<file path="config.mk">
export PLATFORM = ihp-sg13g2
export DESIGN_NAME = sr_flop_bank_flat
export DESIGN_NICKNAME = d
export VERILOG_FILES = /design/src/rtl/sr_pkg.sv /design/src/rtl/sr_flop_bank_if.sv /design/src/rtl/sr_flop_cell.sv /design/src/rtl/sr_flop_bank.sv /design/src/flat_wrapper.sv
export SDC_FILE = /design/constraint.sdc
export NUM_CORES = 1
export LEC_CHECK = 0
export BUFFER_PORTS_ARGS = -buffer_cell sg13g2_buf_1
export CORE_UTILIZATION = 35
export DETAILED_ROUTE_END_ITERATION = 8
export RECOVER_POWER = 100
export SLEW_MARGIN = 15
export SYNTH_ARGS = -nofsm -noshare
export SYNTH_HDL_FRONTEND = slang
export SYNTH_SLANG_ARGS = --single-unit
</file>
<file path="constraint.sdc">
create_clock -name clk -period 1 [get_ports clk]
set_input_delay 0.2 -clock clk [delete_from_list [all_inputs] [get_ports clk]]
set_output_delay 0.2 -clock clk [all_outputs]
set_load 0.02 [all_outputs]
</file>
<file path="src/rtl/sr_pkg.sv">
// Shared types and defaults for the SR flop bank.
package sr_pkg;

   // How a channel resolves a simultaneous set and reset request
   typedef enum logic [1:0] {
      SET_DOM = 2'd0,
      RST_DOM = 2'd1,
      HOLD    = 2'd2,
      TOGGLE  = 2'd3
   } sr_mode_t;

   localparam int SR_WIDTH = 8;
   localparam int SR_CNT_W = 8;

   // Next value of one channel for an enabled sample
   function automatic logic sr_next(sr_mode_t mode, logic s, logic r, logic q);
      logic nxt;
      nxt = q;
      case ({s, r})
         2'b10:   nxt = 1'b1;
         2'b01:   nxt = 1'b0;
         2'b11: begin
            case (mode)
               SET_DOM: nxt = 1'b1;
               RST_DOM: nxt = 1'b0;
               HOLD:    nxt = q;
               TOGGLE:  nxt = ~q;
               default: nxt = q;
            endcase
         end
         default: nxt = q;
      endcase
      return nxt;
   endfunction

endpackage

</file>
<file path="src/rtl/sr_flop_bank_if.sv">
// Request/status bundle between the SR flop bank and its user.
interface sr_flop_bank_if
   import sr_pkg::*;
#(
   parameter int WIDTH = SR_WIDTH,
   parameter int CNT_W = SR_CNT_W
);
   logic             en;
   logic [WIDTH-1:0] S;
   logic [WIDTH-1:0] R;
   logic [WIDTH-1:0] Q;
   logic [WIDTH-1:0] Qbar;
   logic [WIDTH-1:0] rise;
   logic [WIDTH-1:0] fall;
   logic             conflict;
   logic [CNT_W-1:0] conflict_cnt;

   // Driver side: issues set/reset requests, observes state
   modport master (
      output en, S, R,
      input  Q, Qbar, rise, fall, conflict, conflict_cnt
   );

   // Flop bank side
   modport slave (
      input  en, S, R,
      output Q, Qbar, rise, fall, conflict, conflict_cnt
   );
endinterface

</file>
<file path="src/rtl/sr_flop_cell.sv">
// One SR channel: resolve S/R, hold Q, and flag edges of Q.
module sr_flop_cell
   import sr_pkg::*;
#(
   parameter sr_mode_t MODE     = SET_DOM,
   parameter logic     INIT_BIT = 1'b0
) (
   input  logic clk,
   input  logic reset,
   input  logic i_en,
   input  logic i_s,
   input  logic i_r,
   output logic o_q,
   output logic o_rise,
   output logic o_fall
);
   logic r_q;
   logic r_rise;
   logic r_fall;
   logic w_nxt;

   // Resolve the sampled request against the current state
   always_comb begin
      w_nxt = sr_next(MODE, i_s, i_r, r_q);
   end

   // State and edge flags; edge flags line up with the cycle Q shows its new value
   always_ff @(posedge clk) begin
      if (reset) begin
         r_q    <= INIT_BIT;
         r_rise <= 1'b0;
         r_fall <= 1'b0;
      end else if (i_en) begin
         r_q    <= w_nxt;
         r_rise <= ~r_q & w_nxt;
         r_fall <= r_q & ~w_nxt;
      end else begin
         r_rise <= 1'b0;
         r_fall <= 1'b0;
      end
   end

   assign o_q    = r_q;
   assign o_rise = r_rise;
   assign o_fall = r_fall;
endmodule

</file>
<file path="src/rtl/sr_flop_bank.sv">
// Bank of independent clocked SR channels with shared conflict tracking.
module sr_flop_bank
   import sr_pkg::*;
#(
   parameter int               WIDTH = SR_WIDTH,
   parameter sr_mode_t         MODE  = SET_DOM,
   parameter logic [WIDTH-1:0] INIT  = '0,
   parameter int               CNT_W = SR_CNT_W
) (
   input logic          clk,
   input logic          reset,
   sr_flop_bank_if.slave bus
);
   localparam logic [CNT_W-1:0] CNT_MAX = '1;

   logic [WIDTH-1:0] w_q;
   logic [WIDTH-1:0] w_rise;
   logic [WIDTH-1:0] w_fall;
   logic             w_conf;
   logic             r_conflict;
   logic [CNT_W-1:0] r_cnt;

   for (genvar i = 0; i < WIDTH; i++) begin : g_cell
      sr_flop_cell #(
         .MODE     (MODE),
         .INIT_BIT (INIT[i])
      ) u_cell (
         .clk    (clk),
         .reset  (reset),
         .i_en   (bus.en),
         .i_s    (bus.S[i]),
         .i_r    (bus.R[i]),
         .o_q    (w_q[i]),
         .o_rise (w_rise[i]),
         .o_fall (w_fall[i])
      );
   end

   // Any channel seeing S=R=1 on an enabled sample is one conflict cycle
   always_comb begin
      w_conf = bus.en & (|(bus.S & bus.R));
   end

   // Conflict pulse and saturating conflict counter
   always_ff @(posedge clk) begin
      if (reset) begin
         r_conflict <= 1'b0;
         r_cnt      <= '0;
      end else begin
         r_conflict <= w_conf;
         if (w_conf && (r_cnt != CNT_MAX)) begin
            r_cnt <= r_cnt + 1'b1;
         end
      end
   end

   // Qbar is derived from the flop output so it is never equal to Q
   assign bus.Q            = w_q;
   assign bus.Qbar         = ~w_q;
   assign bus.rise         = w_rise;
   assign bus.fall         = w_fall;
   assign bus.conflict     = r_conflict;
   assign bus.conflict_cnt = r_cnt;
endmodule

</file>
<file path="src/flat_wrapper.sv">
// flat-port wrapper written by rule: the top's interface ports become plain ports
module sr_flop_bank_flat import sr_pkg::*;
#(
   parameter int               WIDTH = SR_WIDTH,
   parameter sr_mode_t         MODE  = SET_DOM,
   parameter logic [WIDTH-1:0] INIT  = '0,
   parameter int               CNT_W = SR_CNT_W
)
  (clk, reset, bus_en, bus_S, bus_R, bus_Q, bus_Qbar, bus_rise, bus_fall, bus_conflict, bus_conflict_cnt);
  sr_flop_bank_if #(.WIDTH(WIDTH), .CNT_W(CNT_W)) bus_i ();
  input logic clk;
  input logic reset;
  input wire logic [$bits(bus_i.en)-1:0] bus_en;
  input wire logic [$bits(bus_i.S)-1:0] bus_S;
  input wire logic [$bits(bus_i.R)-1:0] bus_R;
  output wire logic [$bits(bus_i.Q)-1:0] bus_Q;
  output wire logic [$bits(bus_i.Qbar)-1:0] bus_Qbar;
  output wire logic [$bits(bus_i.rise)-1:0] bus_rise;
  output wire logic [$bits(bus_i.fall)-1:0] bus_fall;
  output wire logic [$bits(bus_i.conflict)-1:0] bus_conflict;
  output wire logic [$bits(bus_i.conflict_cnt)-1:0] bus_conflict_cnt;
  assign bus_i.en = bus_en;
  assign bus_i.S = bus_S;
  assign bus_i.R = bus_R;
  assign bus_Q = bus_i.Q;
  assign bus_Qbar = bus_i.Qbar;
  assign bus_rise = bus_i.rise;
  assign bus_fall = bus_i.fall;
  assign bus_conflict = bus_i.conflict;
  assign bus_conflict_cnt = bus_i.conflict_cnt;
  sr_flop_bank #(.WIDTH(WIDTH), .MODE(MODE), .INIT(INIT), .CNT_W(CNT_W)) u_core (.clk(clk), .reset(reset), .bus(bus_i));
endmodule
</file>
# == Word level (Yosys, flattened, before mapping) ==
# Index checks and enable logic that the tools add are counted.
# classes
add_sub_neg,1
mul,0
div_mod_pow,0
n_lt_le_gt_ge,0
eq_ne,25
n_shift,0
muxes,8
n_bitwise,36
reduce_logical,11
# op_table
op,count
== test 2 bit (second input constant),16
OR reduction 2 bit,9
AND 1 bit,17
inverter 1 bit,17
== test 2 x 1 -> 1 bit (second input constant),8
one-hot mux 1 bit (2 select lines),8
adder 8 x 1 -> 8 bit (second input constant),1
AND 8 bit,1
!= test 8 bit (second input constant),1
inverter 8 bit,1
OR reduction 8 bit,1
logical AND 1 bit,1
# totals
regBits,33
latch_bits,0
mem_bits_rw,0
mem_bits_ro,0
inputBits,19
output_inout_bits,41
wordCells,107
mem_count,0

# == Longest topological paths before layout ==
# Gate-level depths: netlist of the first run.
# depth
ltp_word,5
mapped_depth,5
mapped_depth_nobuf,4

# == Hierarchy ==
# From an unflattened synthesis of the first run, not the netlist that was laid out.
# hier_totals
hier_cells,169
hier_area_um2,2995.4
# modules_own_cells
mod,instances,cells_each,area_each_um2,seq_area_each_um2
sr_flop_cell,8,13,254.0,147.0
sr_flop_bank,1,65,963.3,440.9

# == Worst setup path before layout of the first run ==
# No wires, ideal clock.
# synth_path
kind,reg2reg
from,register u_core.r_cnt[2] (netlist: u_core.bus.conflict_cnt[2])
to,register u_core.r_cnt[4] (netlist: u_core.bus.conflict_cnt[4])
setup_ps,118
arrival_time_ps,901
required_time_ps,882
setup_slack_ps,-19
stages_incl_launch_ff,5
path_buffers,0
period_less_slack_ps,1019
cell_sequence,dfrbpq_1 > nand4_1 > or3_1 > and4_1 > mux2_1
# synth_via
elab_chain_len,2
word_cells_on_any_way,3
cone_classes,add/sub: 1; eq/ne: 1; reduce/logical: 1
# synth_rtl
item,line_no,text
"start, declared",sr_flop_bank.sv:21,logic [CNT_W-1:0] r_cnt;
"start signal, assigned",sr_flop_bank.sv:52,r_cnt <= r_cnt + 1'b1;
branches (longest 2 deep; another with adder 8 x 1 -> 8 bit),--,
# Several ways; the timed one is not identified.
# A chain may end at the register's enable or synchronous reset.

# == Worst setup path in the final report of the first run ==
# layout_path
from,register u_core.r_cnt[2] (netlist: u_core.bus.conflict_cnt[2])
to,register u_core.r_cnt[3] (netlist: u_core.bus.conflict_cnt[3])
# The elaborated chain is that of the path after synthesis.

==> results.py, run 1 <==
metrics = {
    "timing": {
        "whs_ps": 162.9,
        "relSlewSlack_pct": 93.46,
        "drv_fanout": 0,
        "fin_skew_ps": 4.584,
        "max_freq_mhz": 1034,
        "grt_setup_unrepaired": "yes",
        "worst_pin_slew_ps": 163.9,
        "period_share_pct": 96.73,
        "setup_viol": 0,
        "finalHoldViolations": 0,
        "report.final.slew_viol_count": 0,
        "fin_crit_ps": 967.3,
    },
    "final_layout": {
        "drive_gt1_share_pct": 5.556,
        "syn_to_final_growth_pct": 31.64,
        "multi_input_area_um2": 916.3,
        "n_antenna_cell": 0,
        "num-fill-cells": 499,
        "utilization_pct": 48.08,
        "fin_nets": 302,
        "regArea_um2": 1620,
    },
    "yosys": {
        "syn_area_um2": 2850,
        "ys_top_cells_by_area": "dfrbpq_1 57%, buf_1 8.1%, nor3_1 5.7%",
        "yosysTopAreaCellShare_pct": 56.72,
        "synth-seq-area-share_pct": 56.72,
        "yosysWarnings": 1,
        "yosys.area.top_type": "dfrbpq_1",
        "syn_inst": 177,
        "yosysUniqueCellTypes": 20,
        "synth-seq-cells": 33,
        "avgSynthCellArea_um2": 16.10,
    },
    "place": {
        "gp_congestion": 0.4743,
        "io_buffers": 59,
        "dp_hpwl_mm": 4.560,
    },
    "route": {
        "drtIter0Drc": 39,
        "routed.top_layer": "Metal4",
        "ant_nets": 0,
        "wl_metal2_mm": 3.084,
        "wl_metal4_um": 35,
        "dr_total_vias": 1336,
        "route.detailed.drc": 0,
        "wl_per_cell_um": 18.91,
        "first_pass_iters": 4,
        "via_per_inst": 4.639,
        "wl_mm": 5.445,
        "wl_metal3_mm": 2.325,
    },
    "setup_path": {
        "start_kind": "flop",
        "endpoint_kind": "flop",
        "crit_required_ps": 1110,
        "cp.arrival_ps": 1080,
        "worstSetupPathType": "flop to flop",
        "cp_max_fo": 5,
    },
    "die": {
        "nWellTaps": 0,
        "core_area_um2": 7804,
        "io_pins": 60,
        "die_area_um2": 15690,
        "start_util_pct": 36.53,
        "die_y_um": 125.2,
        "die_width_um": 125.2,
        "num_rows": 23,
    },
    "clock_tree": {
        "clkSinkCount": 33,
        "cts_buffers": 9,
        "root_buffer": "buf_4",
        "htreeDepth": 3,
        "tritoncts": "done",
        "clk_latency_ps": 220,
        "cts_hold_buf": 0,
        "clkTransAtPathRegs_ps": 40,
        "clock_path_buffers": 2,
    },
    "power_and_ir_drop": {
        "peakVddDrop_mv": 3.737,
        "p_leak_nw": 261.0,
        "p_total_mw": 2.747,
        "powerDensity_nw_per_um2": 732.1,
    },
    "grt": {
        "antenna_found_initial": 0,
        "track_usage_pct": 4.981,
        "grt_start_max_net_pins": 9,
        "grt_pass1_wl_mm": 8.316,
        "grt_pass1_vias": 1320,
        "overflow": 0,
    },
    "run": {
        "cap_violations": 0,
    },
    "outcome": {
        "status": "completed",
    },
    "hold_path": {
        "min_path_type": "input port to flop",
    },
}
-- final cells by class --
| type | count | share of cell area, % |
|---|---|---|
| clock buffers | 9 | 3.482 |
| repair buffers | 95 | 19.05 |
| clock inverters | 7 | 1.015 |
| tie cells | 33 | 6.383 |
| flip-flops and latches | 33 | 43.18 |
| multi-input cells | 94 | 24.42 |
| inverters | 17 | 2.466 |
-- critical path, stage by stage (launching register included) --
cell and delay (ps):
dfrbpq_2 200, nand4_1 180, or3_1 230, and4_1 120, mux2_1 130
-- where the power goes --
group          switching, mW  internal (mW)  total (mW)
combinational          0.144         0.0844       0.229
sequential            0.0175           1.84        1.85
clock                  0.314          0.350       0.664
total                  0.476           2.27        2.75
-- cells in the final DEF (no fill, tap or decap), drive strengths merged, types with 2 or more instances in the layout --
cell / Yosys / final
nor2: 15 / 15
buf: 32 / 104
nor2b: 6 / 6
nor3: 18 / 18
a21oi: 2 / 2
dfrbpq: 33 / 33
nand2: 19 / 19
mux2: 5 / 5
tiehi: 1 / 33
and4: 4 / 4
inv: 17 / 24
a22oi: 12 / 12
nand3: 2 / 2
nand4: 4 / 4
and2: 2 / 2
-- kinds of logic after synthesis --
family	count (synthesis)	synth area share (%)
and+or+nand+nor	74	22.73
other	1	0.2547
AOI/OAI and AO/OA	15	5.714
buffers and inverters	49	11.40
DFF	33	56.72
muxes	5	3.183
-- state kept, by name, summed over array words and instances (netlist names) --
signal / cells
u_core.bus.conflict: 1
u_core.bus.conflict_cnt: 8
u_core.g_cell.u_cell.o_fall: 8
u_core.g_cell.u_cell.o_q: 8
u_core.g_cell.u_cell.o_rise: 8
-- layer usage --
layer	track usage, %	up-vias
Metal1	-	778
Metal2	12.69	552
Metal3	7.832	6
Metal4	0	0
Metal5	0	-
-- final timing paths --
| check | from | endpoint | slack [ps] | cells after the start |
|---|---|---|---|---|
| max reg2reg | u_core.bus.conflict_cnt[2] | u_core.bus.conflict_cnt[3] | 30 | 4 |
| min reg2reg | u_core.g_cell[5].u_cell.o_q | u_core.g_cell[5].u_cell.o_rise | 310 | 1 |
| min | bus_R[6] | u_core.g_cell[6].u_cell.o_fall | 160 | 3 |
| max | u_core.bus.conflict_cnt[2] | u_core.bus.conflict_cnt[3] | 30 | 4 |
-- per-stage QoR --
stage          setup TNS (ps)  cells  cell area [µm²]  setup slack [ps]
2_1_floorplan               0    209             3084             3.520
3_3_place_gp           -371.8    271             3558            -61.92
3_5_place_dp           -210.8    271             3558            -36.23
4_1_cts                     0    287             3727             24.13
5_1_grt                -12.20    288             3752            -4.258
6_report                    0    288             3752             32.73
-- Yosys cell counts (all sizes together) --
master / count
inv: 17
nor4: 1
nor2b: 6
or3: 1
tiehi: 1
a21oi: 2
and3: 1
a221oi: 1
and2: 2
buf: 32
nand2: 19
nand3: 2
nor2: 15
nand2b: 1
nand4: 4
dfrbpq: 33
mux2: 5
and4: 4
a22oi: 12
nor3: 18
-- timing repair --
action / in CTS / in global routing
endpoints found under the setup margin: 0 / 2
gates resized for setup: 0 / 4
setup buffers: 0 / 1
No activity file was read; power rests on OpenSTA's default activity.
==> inputs of run 2 (changes only) <==
--- a/config.mk
+++ b/config.mk
@@ -5,9 +5,10 @@
 export SDC_FILE = /design/constraint.sdc
 export NUM_CORES = 1
 export LEC_CHECK = 0
-export BUFFER_PORTS_ARGS = -buffer_cell sg13g2_buf_1
-export CORE_UTILIZATION = 35
+export BUFFER_PORTS_ARGS = -buffer_cell sg13g2_buf_2
+export CORE_UTILIZATION = 45
 export DETAILED_ROUTE_END_ITERATION = 8
+export PLACE_DENSITY = 0.73
 export RECOVER_POWER = 100
 export SLEW_MARGIN = 15
 export SYNTH_ARGS = -nofsm -noshare
==> run 2 against run 1 <==
Hold slack worse by 34 ps. First-iteration DRC count is 97% higher. Clock power is 0.8% higher. Worst setup slack better by 26 ps. Combinational power hardly changed. Sequential share of layout area hardly changed. Count of clock-buffer cells in the layout stayed put. Critical path type unchanged. Largest power group unchanged.
==> results.py, run 2 (synthesis results as in run 1) <==
metrics = {
    "timing": {
        "setup_viol": 0,
        "fin_crit_ps": 941.8,
        "grt_setup_unrepaired": "no",
        "whs_ps": 128.7,
        "fin_skew_ps": 3.709,
        "report.final.slew_viol_count": 0,
        "drv_fanout": 0,
        "period_share_pct": 94.18,
        "finalHoldViolations": 0,
        "max_freq_mhz": 1062,
        "relSlewSlack_pct": 91.40,
        "worst_pin_slew_ps": 215.7,
    },
    "clock_tree": {
        "root_buffer": "buf_4",
        "clkSinkCount": 33,
        "cts_buffers": 9,
        "clock_path_buffers": 2,
        "htreeDepth": 3,
        "tritoncts": "done",
        "clkTransAtPathRegs_ps": 40,
        "clk_latency_ps": 220,
    },
    "setup_path": {
        "timing.rr.end": "u_core.bus.conflict_cnt[3]",
        "cp.arrival_ps": 1050,
        "critPathTopFamily": "simple AND/OR/NAND/NOR gates",
        "path_buf_inv": 0,
        "cp-endpoint": "u_core.bus.conflict_cnt[3]",
        "crit_start": "u_core.bus.conflict_cnt[2]",
        "crit_required_ps": 1110,
        "path_depth": 4,
        "crit_slowest_cell": "or3_1",
        "worst-r2r-cell-count": 4,
        "max_stage_delay_ps": 220,
        "worstSetupPathType": "flop to flop",
        "cp_max_fo": 5,
        "r2r_slack_ps": 60,
        "crit_chain": "nand4_1 -> or3_1 -> and4_1 -> mux2_1",
        "endpoint_kind": "flop",
        "start_kind": "flop",
        "r2r_start": "u_core.bus.conflict_cnt[2]",
    },
    "place": {
        "gp_congestion": 0.4734,
        "io_buffers": 59,
        "dp_hpwl_mm": 4.437,
    },
    "route": {
        "wl_mm": 5.489,
        "first_pass_iters": 4,
        "wl_per_cell_um": 19.19,
        "dr_total_vias": 1379,
        "route.detailed.drc": 0,
        "ant_nets": 0,
        "drtIter0Drc": 77,
        "via_per_inst": 4.822,
    },
    "die": {
        "num_rows": 20,
        "die_y_um": 114.6,
        "die_area_um2": 13130,
        "die_width_um": 114.6,
        "core_area_um2": 5988,
        "nWellTaps": 0,
        "io_pins": 60,
        "start_util_pct": 47.61,
    },
    "grt": {
        "grt_pass1_wl_mm": 8.251,
        "grt_pass1_vias": 1315,
        "track_usage_pct": 6.038,
        "overflow": 0,
        "grt_start_max_net_pins": 9,
        "antenna_found_initial": 0,
    },
    "outcome": {
        "status": "completed",
    },
    "final_layout": {
        "fin_nets": 300,
        "final_cell_mix": "74 x buf_1, 33 x tiehi, 32 x dfrbpq_1",
        "n_antenna_cell": 0,
        "utilization_pct": 62.55,
        "syn_to_final_growth_pct": 31.38,
        "drive_gt1_share_pct": 10.84,
        "final_common_cell": "buf_1",
    },
    "power_and_ir_drop": {
        "powerDensity_nw_per_um2": 735.2,
        "p_leak_nw": 149.7,
        "peakVddDrop_mv": 7.574,
    },
    "run": {
        "cap_violations": 0,
    },
    "hold_path": {
        "holdCritStartpoint": "reset",
        "min_path_type": "input port to flop",
    },
}
-- run 2: cell types whose count changed in the layout (fill, tap and decap cells not counted), sizes merged --
cell  before  now
buf      104  102
-- run 2: worst min-delay path by stage --
stage                                           to  slack (ps)  depth (start not counted)
detailed placement  u_core.g_cell[4].u_cell.o_rise         300                          1
global route            u_core.bus.conflict_cnt[7]         110                          2
finish                  u_core.bus.conflict_cnt[7]         130                          2
floorplan           u_core.g_cell[0].u_cell.o_fall         260                          1
global placement    u_core.g_cell[4].u_cell.o_rise         290                          1
CTS                     u_core.bus.conflict_cnt[7]         130                          2
-- run 2: final cells by class --
| class | instances | area, µm² |
|---|---|---|
| Sequential cell | 33 | 1618 |
| Multi-Input combinational cell | 94 | 916.3 |
| Inverter | 17 | 92.53 |
| Timing Repair Buffer | 93 | 709.4 |
| Clock inverter | 7 | 38.10 |
| Tie cell | 33 | 239.5 |
| Fill cell | 353 | 2243 |
| Clock buffer | 9 | 130.6 |
-- run 2: worst reg2reg max path: stages, from the launching register on --
cell and delay (ps):
dfrbpq_1 190, nand4_1 170, or3_1 220, and4_1 120
mux2_1 130
-- run 2: per-layer routing --
metal	wire, µm	share of wire [%]	global-route usage [%]	vias up
Metal1	-	-	-	772
Metal2	3201	58	16.65	586
Metal3	2203	40	8.498	21
Metal4	84	1.5	0	0
Metal5	0	0	0	-
-- run 2: through the flow --
stage / area (µm²) / TNS (ps) / std cells / worst slack, ps / power (mW)
finish: 3745 / 0 / 286 / 58.24 / 2.753
global route: 3745 / 0 / 286 / 1.594 / 2.856
CTS: 3818 / 0 / 285 / 23.46 / 2.789
detailed placement: 3649 / -192.1 / 269 / -52.06 / 2.122
global placement: 3649 / -55.61 / 269 / -23.27 / 2.116
floorplan: 3084 / 0 / 209 / 3.520 / 2.007
-- run 2: timing repair --
| item | 4_1_cts | 5_1_grt |
|---|---|---|
| hold buffers | 0 | 0 |
| resized for setup | 0 | 3 |
| endpoints found under the setup margin | 0 | 1 |
| setup buffers | 0 | 1 |
-- run 2: where the power goes --
part | switching [mW] | internal [mW]
Sequential | 0.0176 | 1.84
Combinational | 0.145 | 0.0857
Clock | 0.319 | 0.350
Total | 0.481 | 2.27
==> inputs of run 3 (changes only) <==
--- a/config.mk
+++ b/config.mk
@@ -13,4 +13,5 @@
 export SLEW_MARGIN = 15
 export SYNTH_ARGS = -nofsm -noshare
 export SYNTH_HDL_FRONTEND = slang
+export SYNTH_HIERARCHICAL = 1
 export SYNTH_SLANG_ARGS = --single-unit
==> run 3 against run 2 <==
The run now ends with setup timing unresolved. Clock power hardly changed. Register-to-register slack worse by 70 ps. Count of clock-buffer cells in the layout stayed put. Sequential cell count stayed put. Final cell count is 8.4% higher. Combinational power is 18% higher. Clock skew is 1.5 ps lower. Synthesized cell count is 4.5% lower. Critical endpoint is now u_core/bus.conflict_cnt[5]. Largest cell class unchanged.
==> results.py, run 3 <==
metrics = {
    "timing": {
        "whs_ps": 200.7,
        "max_freq_mhz": 989.2,
        "relSlewSlack_pct": 90.35,
        "tns_ps": -27.07,
        "fin_crit_ps": 1011,
        "fin_ws_ps": -10.96,
        "worst_pin_slew_ps": 242.0,
        "report.final.slew_viol_count": 0,
        "fin_skew_ps": 2.256,
        "period_share_pct": 101.1,
        "drv_fanout": 0,
        "grt_setup_unrepaired": "yes",
        "finalHoldViolations": 0,
        "setup_viol": 3,
    },
    "clock_tree": {
        "clkSinkCount": 33,
        "tritoncts": "done",
        "clock_path_buffers": 2,
        "cts_hold_buf": 0,
        "clkTransAtPathRegs_ps": 40,
        "clk_latency_ps": 220,
        "cts_buffers": 9,
        "htreeDepth": 3,
        "root_buffer": "buf_4",
    },
    "setup_path": {
        "crit_slowest_cell": "o21ai_1",
        "cp_max_fo": 6,
        "start_kind": "flop",
        "max_stage_delay_ps": 250,
        "critPathTopFamily": "compound AO/OA/AOI/OAI gates",
        "worstSetupPathType": "flop to flop",
        "cp.arrival_ps": 1110,
        "crit_chain": "nand4_1 -> o21ai_1 -> buf_1 -> nor4_1 -> mux2_1",
        "crit_required_ps": 1100,
        "path_buf_inv": 1,
        "endpoint_kind": "flop",
    },
    "yosys": {
        "yosys.area.top_type": "dfrbpq_1",
        "yosysTopAreaCellShare_pct": 53.97,
        "syn_inst": 169,
        "syn_area_um2": 2996,
        "yosysMostFrequentCell": "dfrbpq_1",
        "synth-seq-area-share_pct": 53.97,
        "yosysUniqueCellTypes": 23,
        "yosysWarnings": 12,
        "ys_top_cells_by_area": "dfrbpq_1 54%, nor3_2 8.7%, nand2b_2 3.9%",
        "ys_top_cells_by_count": "33 x dfrbpq_1, 21 x inv_1, 16 x nor3_2",
        "synth-seq-cells": 33,
        "avgSynthCellArea_um2": 17.73,
        "synth_ff_type": "dfrbpq_1",
    },
    "final_layout": {
        "syn_to_final_growth_pct": 34.89,
        "drive_gt1_share_pct": 14.84,
        "final_cell_mix": "84 x buf_1, 33 x tiehi, 29 x dfrbpq_1",
        "fin_nets": 324,
        "utilization_pct": 62.75,
        "final_common_cell": "buf_1",
        "n_antenna_cell": 0,
        "stdcell_count": 310,
    },
    "outcome": {
        "status": "finished with violations",
        "violations": "setup timing",
    },
    "grt": {
        "grt_pass1_vias": 1506,
        "grt_pass1_wl_mm": 8.913,
        "grt_start_max_net_pins": 9,
        "antenna_found_initial": 0,
        "overflow": 0,
        "track_usage_pct": 5.911,
    },
    "die": {
        "die_y_um": 116.6,
        "num_rows": 21,
        "die_width_um": 116.6,
        "nWellTaps": 0,
        "core_area_um2": 6439,
        "start_util_pct": 46.52,
        "die_area_um2": 13590,
        "io_pins": 60,
    },
    "route": {
        "wl_per_cell_um": 18.19,
        "ant_nets": 0,
        "wl_mm": 5.639,
        "first_pass_iters": 4,
        "drtIter0Drc": 55,
        "via_per_inst": 4.542,
        "dr_total_vias": 1408,
        "route.detailed.drc": 0,
    },
    "power_and_ir_drop": {
        "p_leak_nw": 158.6,
        "peakVddDrop_mv": 5.233,
        "powerDensity_nw_per_um2": 693.5,
    },
    "place": {
        "dp_hpwl_mm": 4.619,
        "gp_congestion": 0.5168,
        "io_buffers": 59,
        "place_inst": 290,
    },
    "run": {
        "cap_violations": 0,
    },
    "hold_path": {
        "min_path_type": "input port to flop",
    },
}
==> run 3: cell types whose count changed in the layout (fill, tap and decap cells not counted), moves of 8 or more <==
cell      previous run  this run
nand3b_1             0         8
o21ai_1              0        10
buf_1               74        84
nand2b_1             1        10
a22oi_1             12         4
nand2_1             19         9
==> run 3: through the flow <==
stage | setup WS [ps] | instance area (µm²) | total power, mW
floorplan | -11.38 | 3177 | 2.021
global placement | -69.13 | 3986 | 2.167
detailed placement | -65.34 | 3993 | 2.174
CTS | 6.297 | 4162 | 2.851
global route | -102.4 | 4041 | 2.921
finish | -10.96 | 4041 | 2.802
==> run 3: cell families (layout without fill, tap and decap cells) <==
logic type | count (synthesis) | after routing | synth area share, %
DFF | 33 | 33 | 53.97
AOI/OAI and AO/OA | 17 | 17 | 5.507
muxes | 6 | 6 | 3.634
and+or+nand+nor | 81 | 81 | 30.41
buffers and inverters | 23 | 140 | 4.301
other | 9 | 33 | 2.181
==> run 3: repair_timing <==
item,in CTS,in global routing
setup buffers,0,4
setup endpoints to repair,0,7
gates resized for setup,0,2
hold endpoints to repair,0,0
==> run 3: tightest hold or removal path, cell delays in order <==
cell	delay, ps
buf_2	60
buf_1	80
nor3_1	50
==> run 3: power breakdown <==
part | internal, mW | switching (mW)
logic | 0.112 | 0.159
clock network | 0.350 | 0.322
registers | 1.84 | 0.0199
total | 2.30 | 0.501
==> run 3: path summary, 6_finish.rpt <==
check	startpoint	to	slack [ps]	cells past startpoint
hold reg to reg	u_core/g_cell[0].u_cell/o_q	u_core/g_cell[0].u_cell/o_rise	310	1
hold / removal	bus_S[4]	u_core/g_cell[4].u_cell/o_fall	200	3
setup reg to reg	u_core/bus.conflict_cnt[3]	u_core/bus.conflict_cnt[5]	-10	5
setup / recovery	u_core/bus.conflict_cnt[3]	u_core/bus.conflict_cnt[5]	-10	5
==> run 3: per-layer routing <==
| layer | wire (µm) | vias to the layer above | GRT usage [%] |
|---|---|---|---|
| Metal1 | - | 824 | - |
| Metal2 | 3166 | 574 | 15.68 |
| Metal3 | 2438 | 10 | 8.886 |
| Metal4 | 34 | 0 | 0 |
| Metal5 | 0 | - | 0 |
==> run 3: final cells by class <==
cell class | instances | area, µm²
inverters | 21 | 114.3
flip-flops and latches | 33 | 1624
repair buffers | 103 | 782.0
tie cells | 33 | 239.5
fillers | 394 | 2399
clock inverters | 7 | 38.10
clock buffers | 9 | 130.6
multi-input cells | 104 | 1112
